`config.mk`:
```
export PLATFORM = asap7
export DESIGN_NAME = pulse_period_monitor
export DESIGN_NICKNAME = d
export VERILOG_FILES = /design/src/rtl/pulse_period_monitor.sv
export SDC_FILE = /design/constraint.sdc
export NUM_CORES = 1
export LEC_CHECK = 0
export BUFFER_PORTS_ARGS = -buffer_cell BUFx2_ASAP7_75t_R
export CAP_MARGIN = 20
export CORE_ASPECT_RATIO = 2
export CORE_UTILIZATION = 57
export CORNER = WC
export DETAILED_ROUTE_END_ITERATION = 8
export PLACE_DENSITY = 0.79
export SLEW_MARGIN = 0
export SYNTH_ARGS = -nofsm -noshare
export SYNTH_HDL_FRONTEND = slang
export SYNTH_SLANG_ARGS = --single-unit
```
`constraint.sdc`:
```
# times in ps, capacitances in fF
create_clock -name aclk -period 1070 [get_ports aclk]
set_clock_uncertainty 15 [all_clocks]
set_input_delay 160.5 -clock aclk [delete_from_list [all_inputs] [get_ports aclk]]
set_output_delay 160.5 -clock aclk [all_outputs]
set_load 2 [all_outputs]
```
`src/rtl/pulse_period_monitor.sv`:
```
// pulse_period_monitor
// Per-channel period measurement and lock detection for periodic strobes that
// are already synchronous to aclk. Each channel measures rising-edge to
// rising-edge distance, locks after LOCK_COUNT consecutive in-tolerance
// periods and raises a sticky error on loss of lock or loss of pulses.
// Optional min/max period statistics are built when PULSE_MON_STATS_EN is
// defined; the default build leaves them out entirely.
module pulse_period_monitor #(
  parameter int          NCH        = 4,
  parameter int          CNT_W      = 24,
  parameter int unsigned MAX_PERIOD = 2**24-1,
  parameter int          TOL        = 1,
  parameter int          LOCK_COUNT = 4
) (
  input  logic                   aclk,
  input  logic                   aresetn,
  input  logic                   enable_i,
  input  logic                   clear_i,
  input  logic [NCH-1:0]         pulse_i,
  output logic [NCH*CNT_W-1:0]   period_o,
  output logic [NCH-1:0]         locked_o,
  output logic [NCH-1:0]         error_o,
  output logic [NCH-1:0]         edge_o
`ifdef PULSE_MON_STATS_EN
  ,
  output logic [NCH*CNT_W-1:0]   period_min_o,
  output logic [NCH*CNT_W-1:0]   period_max_o
`endif
);

  localparam logic [1:0] S_IDLE    = 2'd0;
  localparam logic [1:0] S_MEASURE = 2'd1;
  localparam logic [1:0] S_TRACK   = 2'd2;
  localparam logic [1:0] S_LOCKED  = 2'd3;

  localparam logic [CNT_W-1:0]      CNT_MAX = CNT_W'(MAX_PERIOD);
  localparam logic [CNT_W-1:0]      CNT_TMO = CNT_W'(MAX_PERIOD - 1);
  localparam logic signed [CNT_W:0] TOL_S   = (CNT_W+1)'(TOL);
  localparam logic [7:0]            LOCK_N  = 8'(LOCK_COUNT);

  // Counter increment that parks at MAX_PERIOD instead of wrapping.
  function automatic logic [CNT_W-1:0] sat_inc(input logic [CNT_W-1:0] c);
    return (c == CNT_MAX) ? c : c + CNT_W'(1);
  endfunction

  // |p - r| <= TOL, evaluated one bit wider than the counter so it cannot wrap.
  function automatic logic in_tol(input logic [CNT_W-1:0] p,
                                  input logic [CNT_W-1:0] r);
    logic signed [CNT_W:0] d;
    d = $signed({1'b0, p}) - $signed({1'b0, r});
    if (d[CNT_W]) d = -d;
    return (d <= TOL_S);
  endfunction

  logic [1:0]       state [NCH];
  logic [CNT_W-1:0] cnt   [NCH];
  logic [CNT_W-1:0] ref_p [NCH];
  logic [7:0]       match [NCH];
  logic [NCH-1:0]   prev;

  logic [CNT_W-1:0] p_cur [NCH];
  logic [NCH-1:0]   det;
  logic [NCH-1:0]   tol_ok;
  logic [NCH-1:0]   tracking;
  logic [NCH-1:0]   tmo;
  logic [NCH-1:0]   set_err;

  // Edge detect, current period, tolerance test, timeout and error-set terms.
  always_comb begin
    det      = pulse_i & ~prev;
    tol_ok   = '0;
    tracking = '0;
    tmo      = '0;
    set_err  = '0;
    for (int n = 0; n < NCH; n++) begin
      p_cur[n]    = cnt[n] + CNT_W'(1);
      tol_ok[n]   = in_tol(p_cur[n], ref_p[n]);
      tracking[n] = (state[n] == S_TRACK) || (state[n] == S_LOCKED);
      tmo[n]      = (state[n] != S_IDLE) && (cnt[n] == CNT_TMO) && !det[n];
      set_err[n]  = enable_i &&
                    ((det[n] && (state[n] == S_LOCKED) && !tol_ok[n]) ||
                     (tmo[n] && tracking[n]));
    end
  end

  // Per-channel counter and lock state machine; disable parks channels idle.
  always_ff @(posedge aclk) begin
    if (!aresetn) begin
      prev     <= '0;
      edge_o   <= '0;
      locked_o <= '0;
      period_o <= '0;
      for (int n = 0; n < NCH; n++) begin
        state[n] <= S_IDLE;
        cnt[n]   <= '0;
        ref_p[n] <= '0;
        match[n] <= '0;
      end
    end else begin
      prev <= pulse_i;
      for (int n = 0; n < NCH; n++) begin
        if (!enable_i) begin
          state[n]    <= S_IDLE;
          cnt[n]      <= '0;
          match[n]    <= '0;
          locked_o[n] <= 1'b0;
          edge_o[n]   <= 1'b0;
        end else begin
          edge_o[n] <= det[n];
          cnt[n]    <= det[n] ? '0 : sat_inc(cnt[n]);
          case (state[n])
            S_IDLE: begin
              if (det[n]) state[n] <= S_MEASURE;
            end
            S_MEASURE: begin
              if (det[n]) begin
                period_o[n*CNT_W +: CNT_W] <= p_cur[n];
                ref_p[n] <= p_cur[n];
                match[n] <= '0;
                state[n] <= S_TRACK;
              end else if (tmo[n]) begin
                state[n] <= S_IDLE;
              end
            end
            S_TRACK: begin
              if (det[n]) begin
                period_o[n*CNT_W +: CNT_W] <= p_cur[n];
                if (tol_ok[n]) begin
                  match[n] <= match[n] + 8'd1;
                  if (match[n] + 8'd1 == LOCK_N) begin
                    state[n]    <= S_LOCKED;
                    locked_o[n] <= 1'b1;
                  end
                end else begin
                  ref_p[n] <= p_cur[n];
                  match[n] <= '0;
                end
              end else if (tmo[n]) begin
                state[n] <= S_IDLE;
              end
            end
            S_LOCKED: begin
              if (det[n]) begin
                period_o[n*CNT_W +: CNT_W] <= p_cur[n];
                if (!tol_ok[n]) begin
                  locked_o[n] <= 1'b0;
                  ref_p[n]    <= p_cur[n];
                  match[n]    <= '0;
                  state[n]    <= S_TRACK;
                end
              end else if (tmo[n]) begin
                locked_o[n] <= 1'b0;
                state[n]    <= S_IDLE;
              end
            end
            default: state[n] <= S_IDLE;
          endcase
        end
      end
    end
  end

  // Sticky error bits: a new error in the same cycle as clear_i wins.
  always_ff @(posedge aclk) begin
    if (!aresetn) error_o <= '0;
    else          error_o <= (error_o & ~{NCH{clear_i}}) | set_err;
  end

`ifdef PULSE_MON_STATS_EN
  // Running min/max of every period measured while tracking or locked.
  always_ff @(posedge aclk) begin
    if (!aresetn) begin
      period_min_o <= '1;
      period_max_o <= '0;
    end else begin
      for (int n = 0; n < NCH; n++) begin
        if (enable_i && det[n] && tracking[n]) begin
          if (clear_i || (p_cur[n] < period_min_o[n*CNT_W +: CNT_W]))
            period_min_o[n*CNT_W +: CNT_W] <= p_cur[n];
          if (clear_i || (p_cur[n] > period_max_o[n*CNT_W +: CNT_W]))
            period_max_o[n*CNT_W +: CNT_W] <= p_cur[n];
        end else if (clear_i) begin
          period_min_o[n*CNT_W +: CNT_W] <= '1;
          period_max_o[n*CNT_W +: CNT_W] <= '0;
        end
      end
    end
  end
`endif

endmodule

```
==> results.md <==
- Fmax: 922 MHz
- M3 wire length: 5900 um
- Wl on M2: 2840 um
- Grt total ovfl: 0
- Initial Utilization: 0.574
- Leak: 8.01 uW
- Outcome: finished, violations left
- Ys async rst share: 0
- CP max FO: 7
- Power density cells: 1190 nW/um^2
- VDD IR max: 0.00109 V
- Yosys warnings: 1
- 1st-iter DRT viols: 678
- Fin crit share: 1.01
- FF+latch count, synth: 344
- Via Count: 33,300
- Hold Vio Cnt, Final: 0
- Hold-fix buffers, CTS: 0
- Crit path kind: reg2reg
- Worst skew pair latency: 132 ps
- Main synth FF type: DFFHQNx1
- Core ar.: 746 um^2
- Top Metal Used: M7
- Synth Instances: 3,570
- Synth Cell Area: 429 um^2
- Fin crit period: 1084 ps
- First-pass GRT wire length: 14,900 um
- Distinct cells, synth: 48
- Vias in the first global route: 31,600
- Routed length per placed instance: 2.26 um
- HPWL after DPL: 7620 um
- Seq. cell area: 100 um^2
- M4 routed WL: 671 um
- Num ports: 116
- Final Setup Violations: 57
- Worst-Margin Slew: 287 ps
- Final ANT Viol Nets: 0
- Rows: 143
- Reg-to-reg slack, setup: -14 ps
- Pins Over Slew Limit: 0
- Die area: 872 um^2
- # port buffers: 115
- Slew margin rel.: 0.103
- Final-layout fill cell count: 4,024
- H-tree lvl count: 1
- Drt drc: 0
- Sequential area share after synthesis: 0.234
- Failing checks: negative setup slack
- RSZ-0062 raised after global routing: true
- CP arrival: 1186 ps
- Most common cell after layout, fill and taps aside: BUFx2
- Post-Route WL: 9660 um
- Syn Area/Cell: 0.120 um^2
- Vias per cell: 7.78
- P&R area growth vs syn: 11.6%
- NumNets Final: 3,995
- DRT Pass-1 Iters: 4
- Setup WS post-layout: -14.2 ps
- Sink Count: 344
- TritonCTS clock tree: done
- Clock tree buffer depth: 3
- Antenna diodes: 0
- Hold Path Class: in2reg
- Die height: 40.8 um
- Critical path endpoint category: flop
- Pin count of the biggest net entering global routing: 91
- Placed instance count: 4,178
- All-Layer GR Usage: 0.128
- Share of layout cells above drive strength 1: 0.459
- Die width: 21.4 um
- Pre-CTS WS: -30.9 ps
- Layout Cells excl Fill: 4,279
- Routability cong.: 0.620
- CTS root buf: BUFx8
- Max-cap violations: 0
- Fin Setup TNS: -219 ps
- Most frequent cells in the layout: 563 x BUFx2, 346 x INVx1, 344 x DFFHQNx1
- WP data required: 1172 ps
- Crit start category: flop
- Total power: 568 uW
- Multi-input combinational cell area: 294 um^2
- CTS clk-pin slew, worst paths: 27 ps
- Syn_nets: 3,583
- CTS buffer count: 19
## registers in the layout, summed over array words and instances, names as in the netlist
signal    flops
period_o     96
locked_o      4
ref_p        96
cnt          96
error_o       4
match        32
edge_o        4
state         8
prev          4
## routing by layer
| layer | track usage | vias up |
|---|---|---|
| M1 | - | 13400 |
| M2 | 0.220 | 18300 |
| M3 | 0.341 | 1417 |
| M4 | 0.0171 | 172 |
| M5 | 0.0260 | 2 |
| M6 | 0 | 2 |
| M7 | 0 | - |
## cell type report
cell class / instances / area share
multi-input combinational: 2591 / 0.614
sequential: 344 / 0.210
timing repair buffer: 680 / 0.113
inverter: 346 / 0.0316
tap: 286 / 0.0174
clock buffer: 24 / 0.0135
clock inverter: 8 / 0.00158
## Yosys cell counts (all sizes together), types with 3 or more instances
library cell	n	area (um^2)
OAI22	9	1.31
AO31	23	5.37
AO33	3	0.437
AOI221	12	2.45
NAND3	17	2.73
NOR2	121	10.6
INV	346	15.1
OR5	28	3.27
OR3	135	11.8
AO32	34	3.97
NOR3	51	8.18
AO221	33	4.81
AOI22	11	1.60
OR2	93	8.14
XNOR2	216	34.6
FA	5	1.02
OR4	79	8.06
AND3	207	18.1
AO222	5	0.875
AO22	38	4.99
DFFHQN	344	100
AO21	303	26.8
AND2	171	15.0
AND4	58	5.93
OAI21	87	10.1
MAJ	36	4.72
NAND2	194	17.0
BUF	291	22.0
AO211	16	3.73
AND5	29	3.56
OA33	3	0.437
OA31	16	3.50
OA222	3	0.525
AOI211	31	5.42
OA22	7	1.02
OA211	199	23.2
OA21	185	18.9
XOR2	79	12.7
AOI21	50	5.83
## critical path: stages (launching register included)
cell and delay (ps):
DFFHQNx1 88, OR4x2 101, BUFx6f 45, XOR2x2 64
XNOR2x2 69, AOI211x1 35, OA31x2 60, OR3x1 29
AND2x2 32, XNOR2x2 58, OR4x1 62, OR4x1 62
OR5x1 72, AO32x1 53, AND5x2 59, AOI21x1 45
NOR3x1 62, AO21x1 49
## report_power, final
group          leakage (uW)  internal (uW)  switching [uW]
sequential            0.867            304            2.10
clock                 0.151            103             106
combinational          6.99           21.2            24.1
total                  8.01            427             133
## kinds of logic after synthesis
family / count (synthesis) / synth area share
adders and majority gates: 41 / 0.0134
AOI/OAI and AO/OA: 1070 / 0.293
and+or+nand+nor: 1183 / 0.262
xor gates and xnor gates: 295 / 0.110
buffers and inverters: 637 / 0.0867
DFF: 344 / 0.234
## what timing repair did
| item | 4_1_cts | 5_1_grt |
|---|---|---|
| gates cloned | 3 | 2 |
| pin swaps | 35 | 57 |
| setup buffers | 25 | 40 |
| endpoints found under the setup margin | 132 | 138 |
| resized for setup | 33 | 55 |
| endpoints found under the hold margin | 0 | 0 |
## stage by stage
step                utilization  hold slack, ps  cell area, um^2
floorplan                     -            59.4              430
global placement          0.621            66.8              463
detailed placement        0.621            66.9              463
CTS                       0.635            41.7              474
global route              0.641            41.7              479
finish                    0.641            50.0              479
## final timing paths
check                                 start          end  cells after the start
worst min register to register  match[0][7]  match[0][7]                      1
worst min-delay path             pulse_i[1]      prev[1]                      2
worst max-delay path              cnt[2][0]  match[2][0]                     17
worst max register to register    cnt[2][0]  match[2][0]                     17
(Power assumes the default switching activity.)
